<file path="config.mk">
export PLATFORM = asap7
export DESIGN_NAME = result_writer_flat
export DESIGN_NICKNAME = d
export VERILOG_FILES = /design/src/rtl/result_writer_pkg.sv /design/src/rtl/result_writer_if.sv /design/src/rtl/result_writer_halfword_serializer.sv /design/src/rtl/result_writer.sv /design/src/flat_wrapper.sv
export SDC_FILE = /design/constraint.sdc
export NUM_CORES = 1
export LEC_CHECK = 0
export ABC_AREA = 0
export BUFFER_PORTS_ARGS = -buffer_cell BUFx2_ASAP7_75t_R
export CAP_MARGIN = 20
export CORE_UTILIZATION = 50
export CORNER = TC
export DETAILED_ROUTE_END_ITERATION = 8
export HOLD_SLACK_MARGIN = 2.0
export PLACE_DENSITY = 0.73
export SKIP_LAST_GASP = 1
export SLEW_MARGIN = 20
export SYNTH_ARGS = -nofsm -noshare
export SYNTH_HDL_FRONTEND = slang
export SYNTH_HIERARCHICAL = 1
export SYNTH_MINIMUM_KEEP_SIZE = 0
export SYNTH_SLANG_ARGS = --single-unit
</file>
<file path="constraint.sdc">
# times in ps, capacitances in fF
create_clock -name i_clk -period 890 [get_ports i_clk]
set_input_delay 0 -clock i_clk [delete_from_list [all_inputs] [get_ports i_clk]]
set_output_delay 0 -clock i_clk [all_outputs]
set_load 0.5 [all_outputs]
</file>
<file path="src/rtl/result_writer_pkg.sv">
// Shared definitions for the result writer: fixed-point type, AVMM halfword
// bus widths, result record layout and the record address helper.
package result_writer_pkg;

    // AVMM halfword data path and byte-enable widths
    localparam int AVMM_HW_W = 16;
    localparam int AVMM_BE_W = 2;

    // Q16.16 fixed-point type carried in the t field of a result record
    typedef logic signed [31:0] fip;
    localparam fip FIP_ONE = 32'sh0001_0000;
    localparam fip FIP_MIN = 32'sh8000_0000;
    localparam fip FIP_MAX = 32'sh7FFF_FFFF;

    // Word positions inside a result record
    localparam int RES_HIT = 0;
    localparam int RES_T   = 1;
    localparam int RES_IDX = 2;

    typedef enum logic {
        ST_IDLE  = 1'b0,
        ST_WRITE = 1'b1
    } rw_state_e;

    // First halfword address of record 'index'; 32-bit wrap-around, no saturation
    function automatic logic [31:0] record_beat_addr(input logic [31:0] baseaddr,
                                                     input logic [31:0] index,
                                                     input int          nbeats);
        return baseaddr + index * 32'(nbeats);
    endfunction

endpackage

</file>
<file path="src/rtl/result_writer_if.sv">
// AVMM write-master bus between result_writer and the SDRAM controller.
interface result_writer_if;
    import result_writer_pkg::*;

    logic                 avm_m0_write;
    logic [31:0]          avm_m0_address;
    logic [AVMM_HW_W-1:0] avm_m0_writedata;
    logic [AVMM_BE_W-1:0] avm_m0_byteenable;
    logic                 avm_m0_waitrequest;

    modport master (
        output avm_m0_write,
        output avm_m0_address,
        output avm_m0_writedata,
        output avm_m0_byteenable,
        input  avm_m0_waitrequest
    );

    modport slave (
        input  avm_m0_write,
        input  avm_m0_address,
        input  avm_m0_writedata,
        input  avm_m0_byteenable,
        output avm_m0_waitrequest
    );

endinterface

</file>
<file path="src/rtl/result_writer_halfword_serializer.sv">
// Holds the latched record and walks it out one halfword per completed beat.
// The beat counter only moves on a cycle with write=1 and waitrequest=0, so the
// presented halfword stays put while the slave stalls.
module result_writer_halfword_serializer
    import result_writer_pkg::*;
#(
    parameter  int NDWORDS = 3,
    localparam int NBEATS  = 2 * NDWORDS,
    localparam int BEAT_W  = $clog2(NBEATS)
) (
    input  logic                    i_clk,
    input  logic                    i_rstn,
    input  logic                    load,
    input  logic [32*NDWORDS-1:0]   load_data,
    input  logic                    write,
    input  logic                    waitrequest,
    output logic [BEAT_W-1:0]       beat,
    output logic                    last_done,
    output logic [AVMM_HW_W-1:0]    writedata
);

    localparam logic [BEAT_W-1:0] LAST_BEAT = BEAT_W'(NBEATS - 1);

    logic [NBEATS-1:0][AVMM_HW_W-1:0] data_q;
    logic                             beat_done;

    assign beat_done = write && !waitrequest;
    assign last_done = beat_done && (beat == LAST_BEAT);
    assign writedata = write ? data_q[beat] : '0;

    // Capture the record halfwords when a new record is started
    always_ff @(posedge i_clk) begin
        if (load) begin
            data_q <= load_data;
        end
    end

    // Beat counter: restart on load, advance on each completed non-final beat
    always_ff @(posedge i_clk) begin
        if (!i_rstn) begin
            beat <= '0;
        end else if (load) begin
            beat <= '0;
        end else if (beat_done && (beat != LAST_BEAT)) begin
            beat <= beat + 1'b1;
        end
    end

endmodule

</file>
<file path="src/rtl/result_writer.sv">
// AVMM write master storing one NDWORDS-word result record as 2*NDWORDS
// halfword beats at baseaddr + index*2*NDWORDS.
// Optional feature: RESULT_WRITER_SKID_EN adds a one-entry request buffer so a
// request arriving during a write is issued back-to-back with the current one.
module result_writer
    import result_writer_pkg::*;
#(
    parameter int NDWORDS = 3
) (
    input  logic                    i_clk,
    input  logic                    i_rstn,
    input  logic                    i_valid,
    output logic                    o_ready,
    input  logic [31:0]             i_baseaddr,
    input  logic [31:0]             i_index,
    input  logic [32*NDWORDS-1:0]   i_data,
    output logic                    o_done,
    result_writer_if.master         avm
);

    localparam int NBEATS = 2 * NDWORDS;
    localparam int BEAT_W = $clog2(NBEATS);

    rw_state_e               state_q;
    rw_state_e               state_d;
    logic                    write;
    logic                    accept;
    logic                    load;
    logic [31:0]             req_base;
    logic [31:0]             load_base;
    logic [32*NDWORDS-1:0]   load_data;
    logic [31:0]             base_q;
    logic                    done_q;
    logic [BEAT_W-1:0]       beat;
    logic                    last_done;
    logic [AVMM_HW_W-1:0]    writedata;

    assign write    = (state_q == ST_WRITE);
    assign req_base = record_beat_addr(i_baseaddr, i_index, NBEATS);
    assign accept   = i_valid && o_ready;

`ifdef RESULT_WRITER_SKID_EN
    logic                    buf_full_q;
    logic [31:0]             buf_base_q;
    logic [32*NDWORDS-1:0]   buf_data_q;
    logic                    buf_fill;
    logic                    buf_take;

    assign o_ready = !buf_full_q;
    // A request that cannot start directly (writing, not at the last beat) parks in the buffer
    assign buf_fill = accept && write && !last_done;

    // Buffer occupancy flag
    always_ff @(posedge i_clk) begin
        if (!i_rstn) begin
            buf_full_q <= 1'b0;
        end else if (buf_fill) begin
            buf_full_q <= 1'b1;
        end else if (buf_take) begin
            buf_full_q <= 1'b0;
        end
    end

    // Buffered request payload, base address already resolved
    always_ff @(posedge i_clk) begin
        if (buf_fill) begin
            buf_base_q <= req_base;
            buf_data_q <= i_data;
        end
    end
`else
    assign o_ready = (state_q == ST_IDLE);
`endif

    // Next-state and record-load selection
    always_comb begin
        state_d   = state_q;
        load      = 1'b0;
        load_base = req_base;
        load_data = i_data;
`ifdef RESULT_WRITER_SKID_EN
        buf_take  = 1'b0;
`endif
        case (state_q)
            ST_IDLE: begin
                if (accept) begin
                    load    = 1'b1;
                    state_d = ST_WRITE;
                end
            end
            ST_WRITE: begin
                if (last_done) begin
`ifdef RESULT_WRITER_SKID_EN
                    if (buf_full_q) begin
                        load      = 1'b1;
                        load_base = buf_base_q;
                        load_data = buf_data_q;
                        buf_take  = 1'b1;
                    end else if (accept) begin
                        load      = 1'b1;
                    end else begin
                        state_d   = ST_IDLE;
                    end
`else
                    state_d = ST_IDLE;
`endif
                end
            end
            default: state_d = ST_IDLE;
        endcase
    end

    // State register and registered completion pulse
    always_ff @(posedge i_clk) begin
        if (!i_rstn) begin
            state_q <= ST_IDLE;
            done_q  <= 1'b0;
        end else begin
            state_q <= state_d;
            done_q  <= last_done;
        end
    end

    // Record base halfword address, captured with the record
    always_ff @(posedge i_clk) begin
        if (load) begin
            base_q <= load_base;
        end
    end

    result_writer_halfword_serializer #(
        .NDWORDS (NDWORDS)
    ) u_ser (
        .i_clk       (i_clk),
        .i_rstn      (i_rstn),
        .load        (load),
        .load_data   (load_data),
        .write       (write),
        .waitrequest (avm.avm_m0_waitrequest),
        .beat        (beat),
        .last_done   (last_done),
        .writedata   (writedata)
    );

    assign o_done                = done_q;
    assign avm.avm_m0_write      = write;
    assign avm.avm_m0_address    = write ? (base_q + 32'(beat)) : '0;
    assign avm.avm_m0_writedata  = writedata;
    assign avm.avm_m0_byteenable = write ? 2'b11 : 2'b00;

endmodule

</file>
<file path="src/flat_wrapper.sv">
// flat-port wrapper written by rule: the top's interface ports become plain ports
module result_writer_flat import result_writer_pkg::*;
#(
    parameter int NDWORDS = 3
)
  (i_clk, i_rstn, i_valid, o_ready, i_baseaddr, i_index, i_data, o_done, avm_avm_m0_write, avm_avm_m0_address, avm_avm_m0_writedata, avm_avm_m0_byteenable, avm_avm_m0_waitrequest);
  result_writer_if avm_i ();
  input  logic i_clk;
  input  logic i_rstn;
  input  logic i_valid;
  output logic o_ready;
  input  logic [31:0] i_baseaddr;
  input  logic [31:0] i_index;
  input  logic [32*NDWORDS-1:0] i_data;
  output logic o_done;
  output wire logic [$bits(avm_i.avm_m0_write)-1:0] avm_avm_m0_write;
  output wire logic [$bits(avm_i.avm_m0_address)-1:0] avm_avm_m0_address;
  output wire logic [$bits(avm_i.avm_m0_writedata)-1:0] avm_avm_m0_writedata;
  output wire logic [$bits(avm_i.avm_m0_byteenable)-1:0] avm_avm_m0_byteenable;
  input wire logic [$bits(avm_i.avm_m0_waitrequest)-1:0] avm_avm_m0_waitrequest;
  assign avm_avm_m0_write = avm_i.avm_m0_write;
  assign avm_avm_m0_address = avm_i.avm_m0_address;
  assign avm_avm_m0_writedata = avm_i.avm_m0_writedata;
  assign avm_avm_m0_byteenable = avm_i.avm_m0_byteenable;
  assign avm_i.avm_m0_waitrequest = avm_avm_m0_waitrequest;
  result_writer #(.NDWORDS(NDWORDS)) u_core (.i_clk(i_clk), .i_rstn(i_rstn), .i_valid(i_valid), .o_ready(o_ready), .i_baseaddr(i_baseaddr), .i_index(i_index), .i_data(i_data), .o_done(o_done), .avm(avm_i));
endmodule
</file>
<file path="asap7_excerpts/config.mk">
# From asap7/config.mk (excerpt)
# The design's config.mk overrides what is set with ?=.
export DONT_USE_CELLS          = *x1p*_ASAP7* *xp*_ASAP7*
export DONT_USE_CELLS          += SDF* ICG*
export PLACE_DENSITY ?= 0.60
export MIN_ROUTING_LAYER       ?= M2
export MIN_CLK_ROUTING_LAYER   ?= M4
export MAX_ROUTING_LAYER       ?= M7
</file>
<file path="asap7_excerpts/tech.lef">
# From asap7/lef/asap7_tech_1x_201209.lef (excerpt)
LAYER M2
  TYPE ROUTING ;
  DIRECTION HORIZONTAL ;
  WIDTH 0.018 ;
  PITCH 0.045 0.036 ;
END M2
LAYER M3
  TYPE ROUTING ;
  DIRECTION VERTICAL ;
  PITCH 0.036 ;
  WIDTH 0.018 ;
END M3
LAYER M4
  TYPE ROUTING ;
  DIRECTION HORIZONTAL ;
  PITCH 0.048 ;
  WIDTH 0.024 ;
END M4
LAYER M5
  TYPE ROUTING ;
  DIRECTION VERTICAL ;
  PITCH 0.048 ;
  WIDTH 0.024 ;
END M5
LAYER M6
  TYPE ROUTING ;
  DIRECTION HORIZONTAL ;
  PITCH 0.064 ;
  WIDTH 0.032 ;
END M6
LAYER M7
  TYPE ROUTING ;
  DIRECTION VERTICAL ;
  PITCH 0.064 ;
  WIDTH 0.032 ;
  TYPE ROUTING ;
  DIRECTION VERTICAL ;
END M7
# From asap7/lef/asap7sc7p5t_28_R_1x_220121a.lef (excerpt)
SITE asap7sc7p5t
  CLASS CORE ;
  SIZE 0.054 BY 0.270 ;
END asap7sc7p5t
</file>
<file path="asap7_excerpts/setRC.tcl">
# From asap7/setRC.tcl (excerpt)
# Resistance in kohm and capacitance in fF, per um of wire. Final timing uses extracted values instead.
set_layer_rc -layer M2 -resistance 4.62311E-02 -capacitance 1.84542E-01
set_layer_rc -layer M3 -resistance 3.63251E-02 -capacitance 1.53955E-01
set_layer_rc -layer M4 -resistance 2.03083E-02 -capacitance 1.89434E-01
set_layer_rc -layer M5 -resistance 1.93005E-02 -capacitance 1.71593E-01
set_layer_rc -layer M6 -resistance 1.18619E-02 -capacitance 1.76146E-01
set_layer_rc -layer M7 -resistance 1.25311E-02 -capacitance 1.47030E-01
set_wire_rc -signal -resistance 3.23151E-02 -capacitance 1.73323E-01
set_wire_rc -clock -resistance 5.13971E-02 -capacitance 1.44549E-01
</file>
<file path="asap7_excerpts/cells.lib">
/* Parts of the Liberty data used for synthesis and timing (excerpt, values as in the source).
   Cells: for some kinds of gate, the type with the most instances after synthesis. Some cells of
   the worst setup path after layout are included. Some of that path's arcs have their delay table,
   in full. Of an arc's conditions, only those that set its delay on the path are kept. All files
   have the units and conditions of the first. Everything else is left out. */
/* asap7/lib/NLDM/asap7sc7p5t_AO_RVT_TT_nldm_211120.lib.gz */
library (asap7sc7p5t_AO_RVT_TT_nldm_211120) {
  delay_model : table_lookup;
  capacitive_load_unit (1,ff);
  leakage_power_unit : "1pW";
  time_unit : "1ps";
  voltage_unit : "1V";
  nom_temperature : 25;
  nom_voltage : 0.7;
  operating_conditions (PVT_0P7V_25C) {
    process : 1;
    temperature : 25;
    voltage : 0.7;
  }
  cell (AO21x1_ASAP7_75t_R) {
    area : 0.08748;
    leakage_power () {
      value : 121.333;
    }
    pin (Y) {
      direction : output;
      function : "(A1 * A2) + (B)";
    }
    pin (A1) {
      direction : input;
      capacitance : 0.556025;
      rise_capacitance : 0.556025;
      fall_capacitance : 0.547479;
    }
    pin (A2) {
      direction : input;
      capacitance : 0.57002;
      rise_capacitance : 0.57002;
      fall_capacitance : 0.56961;
    }
    pin (B) {
      direction : input;
      capacitance : 0.570737;
      rise_capacitance : 0.56451;
      fall_capacitance : 0.570737;
    }
  }
}
/* asap7/lib/NLDM/asap7sc7p5t_INVBUF_RVT_TT_nldm_220122.lib.gz */
library (asap7sc7p5t_INVBUF_RVT_TT_nldm_211120) {
  lu_table_template (delay_template_7x7_x1) {
    variable_1 : input_net_transition;
    variable_2 : total_output_net_capacitance;
  }
  cell (INVx1_ASAP7_75t_R) {
    area : 0.04374;
    leakage_power () {
      value : 51.1588;
    }
    pin (Y) {
      direction : output;
      function : "!A";
      timing () {
        related_pin : "A";
        timing_sense : negative_unate;
        timing_type : combinational;
        cell_fall (delay_template_7x7_x1) {
          index_1 ("5, 10, 20, 40, 80, 160, 320");
          index_2 ("0.72, 1.44, 2.88, 5.76, 11.52, 23.04, 46.08");
          values ( \
            "6.00518, 8.39622, 13.0781, 22.4237, 41.1426, 78.379, 153.031", \
            "7.71302, 10.1596, 14.8368, 24.1492, 42.761, 80.0613, 154.617", \
            "10.1061, 13.3743, 18.4017, 27.697, 46.399, 83.5346, 158.105", \
            "13.269, 17.8226, 24.5832, 35.049, 53.655, 90.7296, 165.181", \
            "17.3575, 23.7179, 33.1966, 47.1425, 68.0362, 105.158, 179.514", \
            "22.5185, 31.2389, 44.3655, 63.7283, 92.1292, 134.491, 208.906", \
            "28.6074, 40.4989, 58.5851, 85.3283, 124.678, 182.428, 267.697" \
          );
        }
      }
    }
    pin (A) {
      direction : input;
      capacitance : 0.619928;
      rise_capacitance : 0.619928;
      fall_capacitance : 0.619647;
    }
  }
}
/* asap7/lib/NLDM/asap7sc7p5t_SEQ_RVT_TT_nldm_220123.lib */
library (asap7sc7p5t_SEQ_RVT_TT_nldm_220123) {
  cell (DFFHQNx1_ASAP7_75t_R) {
    area : 0.2916;
    leakage_power () {
      value : 229.737;
    }
    pin (QN) {
      direction : output;
      function : "IQN";
    }
    pin (CLK) {
      direction : input;
      capacitance : 0.474736;
      rise_capacitance : 0.474467;
      fall_capacitance : 0.474736;
    }
    pin (D) {
      direction : input;
      capacitance : 0.558822;
      rise_capacitance : 0.558822;
      fall_capacitance : 0.555706;
    }
    ff (IQN,IQNN) {
      clocked_on : "CLK";
      next_state : "!D";
    }
  }
}
/* asap7/lib/NLDM/asap7sc7p5t_SIMPLE_RVT_TT_nldm_211120.lib.gz */
library (asap7sc7p5t_SIMPLE_RVT_TT_nldm_211120) {
  lu_table_template (delay_template_7x7_x1) {
    variable_1 : input_net_transition;
    variable_2 : total_output_net_capacitance;
  }
  cell (AND2x2_ASAP7_75t_R) {
    area : 0.08748;
    leakage_power () {
      value : 149.786;
    }
    pin (Y) {
      direction : output;
      function : "(A * B)";
    }
    pin (A) {
      direction : input;
      capacitance : 0.483326;
      rise_capacitance : 0.483326;
      fall_capacitance : 0.470103;
    }
    pin (B) {
      direction : input;
      capacitance : 0.526322;
      rise_capacitance : 0.526025;
      fall_capacitance : 0.526322;
    }
  }
  cell (XOR2x2_ASAP7_75t_R) {
    area : 0.16038;
    pin (Y) {
      direction : output;
      function : "(A * !B) + (!A * B)";
      timing () {
        related_pin : "B";
        timing_sense : negative_unate;
        timing_type : combinational;
        when : "A";
        cell_rise (delay_template_7x7_x1) {
          index_1 ("5, 10, 20, 40, 80, 160, 320");
          index_2 ("1.44, 2.88, 5.76, 11.52, 23.04, 46.08, 92.16");
          values ( \
            "32.5345, 36.3248, 42.84, 54.7157, 77.7193, 123.356, 214.509", \
            "34.2749, 38.0655, 44.5554, 56.4433, 79.4343, 125.095, 216.234", \
            "37.7394, 41.5295, 48.0387, 59.902, 82.9035, 128.555, 219.702", \
            "43.6157, 47.4716, 53.9766, 65.8144, 88.7999, 134.452, 225.6", \
            "52.0016, 55.7896, 62.2897, 74.1808, 97.1982, 142.854, 233.986", \
            "63.9462, 67.7605, 74.2719, 86.1931, 109.219, 154.952, 246.014", \
            "81.2097, 85.0174, 91.5746, 103.507, 126.559, 172.199, 263.328" \
          );
        }
      }
    }
    pin (A) {
      direction : input;
      capacitance : 0.920837;
      rise_capacitance : 0.839147;
      fall_capacitance : 0.920837;
    }
    pin (B) {
      direction : input;
      capacitance : 0.972031;
      rise_capacitance : 0.972031;
      fall_capacitance : 0.964337;
    }
  }
}
</file>
=== Word-level counts from Yosys, hierarchy flattened ===
Index checks and enable logic that the tools add are counted.

* Add/subtract/negate cells: 3
* Multipliers: 1
* Div/mod/pow operators: 0
* Order comparisons: 1
* Eq/ne operators: 2
* Shift operators: 0
* Multiplexer cells: 9
* Bitwise gates (word level): 2
* Reductions and logical operators: 6

{| class="wikitable"
|+ Operators with widths
! operator !! number
|-
| 16-bit binary-select mux with 3-bit select || 1
|-
| 32-bit by 3-bit adder with 32-bit output || 1
|-
| 32-bit adder || 1
|-
| 32-bit by 2-bit multiplier with 31-bit output (second input constant) || 1
|-
| 16-bit two-way mux || 2
|-
| 32-bit two-way mux || 1
|-
| 1-bit logical AND || 4
|-
| 3-bit by 4-bit less-than comparator with 1-bit output (second input constant) || 1
|-
| 3-bit by 1-bit adder with 3-bit output (second input constant) || 1
|-
| 3-bit == test (second input constant) || 1
|-
| 1-bit two-way mux || 3
|-
| 3-bit != test (second input constant) || 1
|-
| 2-bit two-way mux || 1
|-
| 1-bit NOT || 2
|-
| 1-bit case mux with 2 select lines || 1
|-
| 2-bit OR reduction || 1
|-
| 1-bit zero test || 1
|}

* Bits in registers: 133
* Latch bits: 0
* Memory bits (writable): 0
* ROM bits: 0
* Output and inout bits: 53
* Logic and storage cells: 34
* Memories: 0

=== Logic depth before layout (Yosys ltp) ===
* Word-level depth: 5
* Depth in mapped cells: 19

=== Modules after synthesis ===
Netlist, hierarchy kept.

{| class="wikitable"
|+ By module, submodules not included
! module !! instances !! cells each !! area an instance (um^2) !! sequential area each (um^2)
|-
| result_writer || 1 || 915 || 104.816 || 9.914
|-
| result_writer_halfword_serializer || 1 || 506 || 63.671 || 28.868
|}

=== Worst setup path before layout ===
Ideal clock, no wire load.

* Kind: reg2out
* From: register u_core.u_ser.beat[1]
* To: output avm_avm_m0_address[31]
* Arrival: 711.8 ps
* Required time: 890.0 ps
* Setup slack: 178.2 ps
* Cell stages (with the launch flop): 20
* Buffers on the path: 2
* Path through: DFFHQNx1 -> BUFx3 -> BUFx4f -> INVx1 -> INVx1 -> FAx1 -> INVx1 -> FAx1 -> INVx2 -> OR3x1 -> OR3x1 -> OR5x1 -> OR5x1 -> OR5x1 -> OR4x1 -> OR3x1 -> OR3x1 -> OR4x1 -> XOR2x2 -> AND2x4

* Longest elaborated chain between the ends: 2

{| class="wikitable"
|+ RTL lines
! item !! RTL line !! source
|-
| start, declared || result_writer_halfword_serializer.sv:17 || <nowiki>output logic [BEAT_W-1:0] beat,</nowiki>
|-
| start signal, assigned || result_writer_halfword_serializer.sv:45 || <nowiki>beat <= beat + 1'b1;</nowiki>
|-
| 32-bit by 3-bit adder with 32-bit output || result_writer.sv:147 || <nowiki>assign avm.avm_m0_address = write ? (base_q + 32'(beat)) : '0;</nowiki>
|-
| 32-bit two-way mux || result_writer.sv:147 ||
|-
| end, declared || flat_wrapper.sv:17 || <nowiki>output wire logic [$bits(avm_i.avm_m0_address)-1:0] avm_avm_m0_address;</nowiki>
|}

Every way passes these cells.

=== Worst setup path in the final report ===
Same ends and word-level chain as after synthesis.

=== Use of the excerpt's cells after synthesis ===
{| class="wikitable"
|+ Instances and area
! library cell !! number !! area of all instances (um^2)
|-
| AO21x1 || 206 || 18.021
|-
| DFFHQNx1 || 133 || 38.783
|-
| INVx1 || 116 || 5.074
|-
| AND2x2 || 107 || 9.360
|-
| XOR2x2 || 37 || 5.934
|-
| other types (41) || 822 || 91.315
|-
| total || 1421 || 168.486
|}

=== Cell delays on the worst setup path of the routed design ===
Loads are pin plus wire capacitance. Wire resistance can move a delay away from a plain table lookup.

* Kind: reg2out
* Clock arrival at the launching flip-flop: 82.8 ps

{| class="wikitable"
|+ Arcs
! library cell !! timing arc !! transitions !! input wire delay (ps) !! input slew (ps) !! load (fF) !! arc delay (ps)
|-
| DFFHQNx2 || CLK->QN || rise->fall || 0.0 || 13.7 || 1.49 || 60.1
|-
| INVx1 || A->Y || fall->rise || 0.1 || 23.6 || 2.94 || 22.5
|-
| INVx1 || A->Y || rise->fall || 0.3 || 31.1 || 2.44 || 19.8
|-
| FAx1 || B->CON || fall->rise || 0.3 || 23.9 || 0.92 || 28.0
|-
| INVx1 || A->Y || rise->fall || 0.1 || 39.7 || 1.57 || 18.3
|-
| FAx1 || CI->CON || fall->rise || 0.1 || 20.4 || 2.27 || 35.6
|-
| INVx2 || A->Y || rise->fall || 0.1 || 59.8 || 1.67 || 15.4
|-
| OR3x1 || C->Y || fall->fall || 0.1 || 17.8 || 3.61 || 42.6
|-
| OR3x1 || C->Y || fall->fall || 0.5 || 32.8 || 4.79 || 49.5
|-
| OR5x1 || E->Y || fall->fall || 0.7 || 41.1 || 3.36 || 65.4
|-
| OR5x1 || E->Y || fall->fall || 0.3 || 36.1 || 1.86 || 57.6
|-
| OR5x1 || E->Y || fall->fall || 0.2 || 25.4 || 2.81 || 60.5
|-
| OR4x1 || C->Y || fall->fall || 0.5 || 32.0 || 3.77 || 55.1
|-
| OR3x1 || C->Y || fall->fall || 0.6 || 36.5 || 3.39 || 45.5
|-
| OR3x1 || C->Y || fall->fall || 0.2 || 31.1 || 3.52 || 45.0
|-
| OR4x1 || D->Y || fall->fall || 0.1 || 31.7 || 1.63 || 46.5
|-
| XOR2x2 || B->Y || fall->rise || 0.1 || 21.1 || 1.08 || 37.1
|-
| AND2x4 || B->Y || rise->rise || 0.1 || 11.0 || 0.72 || 17.8
|-
| BUFx2 || A->Y || rise->rise || 0.1 || 9.1 || 0.72 || 16.9
|}

* Arrival: 826.6 ps
* Required time: 890.0 ps
* Setup slack: 63.4 ps

==> results.txt <==
The run finished, with violations left. The final reports fail on slew limit. The total area inside the core boundary comes to 331 sq um. Each instance of the synthesized netlist takes up on average 0.119 sq um. The synthesized netlist devotes 9.24% of its cell area to XOR and XNOR gates. The number of violations reported at the end of detailed-routing iteration 0 came out at 371.

Of the synthesized area, sequential elements account for 23.0%. The overall routing resource usage is 12.3%. The net count after synthesis came out at 1589. For this run, the top clock speed supported by timing is 1210 MHz.

The congestion estimate from routability-driven global placement came to 0.584. In this run the worst hold path is classified as in -> reg. The worst setup path is launched from a flop. In this run the cell area of the synthesized design comes to 168 sq um. The synthesized netlist devotes 30.1% of its cell area to compound gates. The vertical extent of the die is 20.4 microns. For this run, the leading register cell type out of synthesis is DFFHQNx1_ASAP7_75t_R. The wire-length estimate of the detail-placed layout is 2890 microns.

The count of final max-slew check failures came to 68. In this run the number of H-tree levels came out at 4. The die area came out at 414 sq um. TritonCTS built the clock tree.

The share of Yosys cell area claimed by the top area cell type is 23.0%. Counting I/O delays and the setup requirement, the final critical path takes 827 ps. Before antenna repair, the detailed router went through 4 iterations. The measured slew at the worst slew-check pin came out at 381 ps. The final antenna-violating net count came out at 0. The share of flip-flops with an asynchronous set or reset came out at 0%. The number of top-level pins came out at 217. Summing the areas of all fa, ha and maj instances in the mapped netlist gives 2.35% of the synthesized area. The standard cell area after detailed placement is 182 sq um. The area of all sequential standard cells is 38.8 sq um.

The number of filler instances in the final layout came out at 1603. Total power for the finished layout comes to 0.000814 W. In this run the power density over the cells is 3690 mW/mm^2.

The average wire per cell in the routed design is 2.15 microns. Once the floorplan was initialized, standard cells occupied 50.9% of the core. Synthesis handed over a netlist of 1421 instances. The number of distinct library cells after synthesis is 46. The largest net degree at the start of global routing is 144.

On the final layout, the worst clock skew is 4.57 ps. The worst hold-check slack is 3.85 ps. The ratio of cells with drive above 1 in the final layout is 52.9%. The number of placement rows is 67. Compared with the post-synthesis result, the final layout area differs by 31.0%.

The number of clock buffers inserted by TritonCTS came out at 17. In this run the tightest slew margin relative to its limit is -19.1%. For the worst-skew pair, the clock arrives at the later sink with an insertion delay of 84 ps. The tree is rooted in a BUFx4_ASAP7_75t_R. The routed design uses 484 microns of M4 wire. The largest family of logic cells by synthesized area is compound AO/OA/AOI/OAI gates. In the layout the commonest cells are BUFx2_ASAP7_75t_R, AO21x1_ASAP7_75t_R, DFFHQNx1_ASAP7_75t_R. The total wire length is 4670 microns. STA classifies the critical path endpoint as an output pin. The M3 wire length came out at 2450 microns.

The total of max-cap violations came out at 0. The aggregate global routing overflow is 0. By startpoint and endpoint, the worst setup path is classified as reg -> out.

In this run the most critical hold path is launched from i_baseaddr[25]. The area taken by multi-input logic gates came out at 118 sq um. The width of the die is 20.4 microns. The final period utilization came out at 92.9%. The total vias in the final route is 15900. The number of buffers between clock root and the deepest sink came out at 2. In this run the worst path has a maximum fanout of 6. The detailed router put a total of 1560 microns of wire on M2.

The worst endpoint required time is 890 ps. The global-route wire length before repair came out at 6700 microns. The flip-flop and latch count after synthesis came out at 133. In this run the worst setup path begins at u_core/u_ser/beat[1]$_SDFFE_PP0P_.

The startpoint identified for the worst register-to-register timing path is u_core/avm.avm_m0_write$_SDFF_PN0_. Setup repair after global routing left no endpoint under its margin. The detail-routed via count per cell is 7.33. The final layout contains 2188 nets. The core utilization of the finished layout is 66.7%. The share of synthesized cell area in and, or, nand and nor gates is 28.3%. The warning count from the yosys run came out at 34. The accumulated negative setup slack came out at 0 ps. The biggest area contributor in the post-synthesis netlist is DFFHQNx1_ASAP7_75t_R. Yosys attributes the largest share of cell area to DFFHQNx1_ASAP7_75t_R, AO21x1_ASAP7_75t_R, XNOR2x2_ASAP7_75t_R.

The analysis attributes to cell leakage a power of 183 nW. The antenna diode count came out at 0. The number of endpoints failing setup at the final stage is 0. The residual DRC count came out at 0. The sink count of the clock tree came out at 133.

Leaving out fill and tap cells, the most frequent cell in the layout is BUFx2_ASAP7_75t_R. Clock-pin slew was measured on the worst setup and hold paths at 14 ps. The finished cells cover 221 sq um. The via count of the first global-routing pass is 14100.

The total setup buffers inserted after CTS is 0. For the worst setup path, the data arrival time is 827 ps. Buffers placed on the I/O ports in this run total 215. The worst IR drop on VDD came out at 1480 uV. The number of endpoints with negative hold slack in the final report came out at 0.
## repair_timing
item | 4_1_cts | 5_1_grt
endpoints found under the hold margin | 128 | 74
resized for setup | 0 | 0
hold buffers | 346 | 100
## cell families (layout without fill, tap and decap cells)
logic type               Yosys count  in the layout
AND/OR/NAND/NOR                  516            516
AO/OA/AOI/OAI                    442            442
buffers and inverters            205            815
flip-flops                       133            133
XOR/XNOR                          97             97
adder cells (fa/ha/maj)           28             28
## metrics by stage
stage | worst slack (ps) | cells
after floorplan | 178 | 1421
after global placement | 166 | 1689
after detailed placement | 159 | 1689
after CTS | 63.2 | 2065
after global routing | 37.8 | 2165
final | 63.4 | 2165
## sequential cells by signal, indices dropped and copies added, names as in the netlist
| name | flops |
|---|---|
| u_core/avm.avm_m0_write | 1 |
| u_core/o_done | 1 |
| u_core/u_ser/data_q | 96 |
| u_core/base_q | 32 |
| u_core/u_ser/beat | 3 |
## path summary, 6_finish.rpt
check	slack, ps	endpoint	cells past startpoint
max	63	avm_avm_m0_address[31]	18
min	4	u_core/base_q[26]$_DFFE_PP_	6
max reg2reg	327	u_core/u_ser/data_q[74]$_DFFE_PP_	8
min reg2reg	64	u_core/base_q[8]$_DFFE_PP_	1
## cell usage after synthesis, types with 10 or more instances
| library cell | number |
|---|---|
| OR4x1_ASAP7_75t_R | 26 |
| AO221x2_ASAP7_75t_R | 10 |
| OR3x1_ASAP7_75t_R | 43 |
| NOR2x1_ASAP7_75t_R | 104 |
| AOI211x1_ASAP7_75t_R | 11 |
| BUFx2_ASAP7_75t_R | 76 |
| OA211x2_ASAP7_75t_R | 35 |
| AOI21x1_ASAP7_75t_R | 28 |
| AND3x1_ASAP7_75t_R | 58 |
| INVx1_ASAP7_75t_R | 116 |
| NAND2x1_ASAP7_75t_R | 83 |
| AND2x2_ASAP7_75t_R | 107 |
| AO221x1_ASAP7_75t_R | 17 |
| AO21x1_ASAP7_75t_R | 206 |
| AOI22x1_ASAP7_75t_R | 17 |
| MAJx2_ASAP7_75t_R | 24 |
| DFFHQNx1_ASAP7_75t_R | 133 |
| OR5x1_ASAP7_75t_R | 30 |
| OAI21x1_ASAP7_75t_R | 19 |
| OA21x2_ASAP7_75t_R | 36 |
| AND4x1_ASAP7_75t_R | 13 |
| XOR2x2_ASAP7_75t_R | 37 |
| OA31x2_ASAP7_75t_R | 10 |
| OR2x2_ASAP7_75t_R | 32 |
| XNOR2x2_ASAP7_75t_R | 59 |
| AO22x1_ASAP7_75t_R | 20 |
## area by class of cell
cell class / instances / share of cell area [%]
clock inverter: 2 / 0.0660
multi-input combinational: 1083 / 53.4
timing repair buffer: 666 / 22.1
sequential: 133 / 17.6
clock buffer: 28 / 2.70
inverter: 119 / 2.41
tap: 134 / 1.77
## report_power, final
part | internal (W) | switching [W] | leakage (nW)
Clock | 0.000140 | 0.0000717 | 9.11
Combinational | 0.000191 | 0.000148 | 144
Sequential | 0.000230 | 0.0000331 | 30.5
Total | 0.000561 | 0.000253 | 183
## metal layers
metal | share of wire [%] | GRT usage, % | vias up
M1 | - | - | 6224
M2 | 34 | 26.1 | 8396
M3 | 52 | 26.8 | 1092
M4 | 10 | 3.09 | 162
M5 | 3.4 | 3.35 | 2
M6 | 0 | 0 | 2
M7 | 0.26 | 0 | -
## worst max-delay path, cell delays in order, from the launching register on
cell	delay (ps)
DFFHQNx2_ASAP7_75t_R	60
INVx1_ASAP7_75t_R	23
INVx1_ASAP7_75t_R	20
FAx1_ASAP7_75t_R	28
INVx1_ASAP7_75t_R	18
FAx1_ASAP7_75t_R	36
INVx2_ASAP7_75t_R	15
OR3x1_ASAP7_75t_R	43
OR3x1_ASAP7_75t_R	50
OR5x1_ASAP7_75t_R	65
OR5x1_ASAP7_75t_R	58
OR5x1_ASAP7_75t_R	61
OR4x1_ASAP7_75t_R	55
OR3x1_ASAP7_75t_R	45
OR3x1_ASAP7_75t_R	45
OR4x1_ASAP7_75t_R	46
XOR2x2_ASAP7_75t_R	37
AND2x4_ASAP7_75t_R	18
BUFx2_ASAP7_75t_R	17
(Power assumes the default switching activity.)
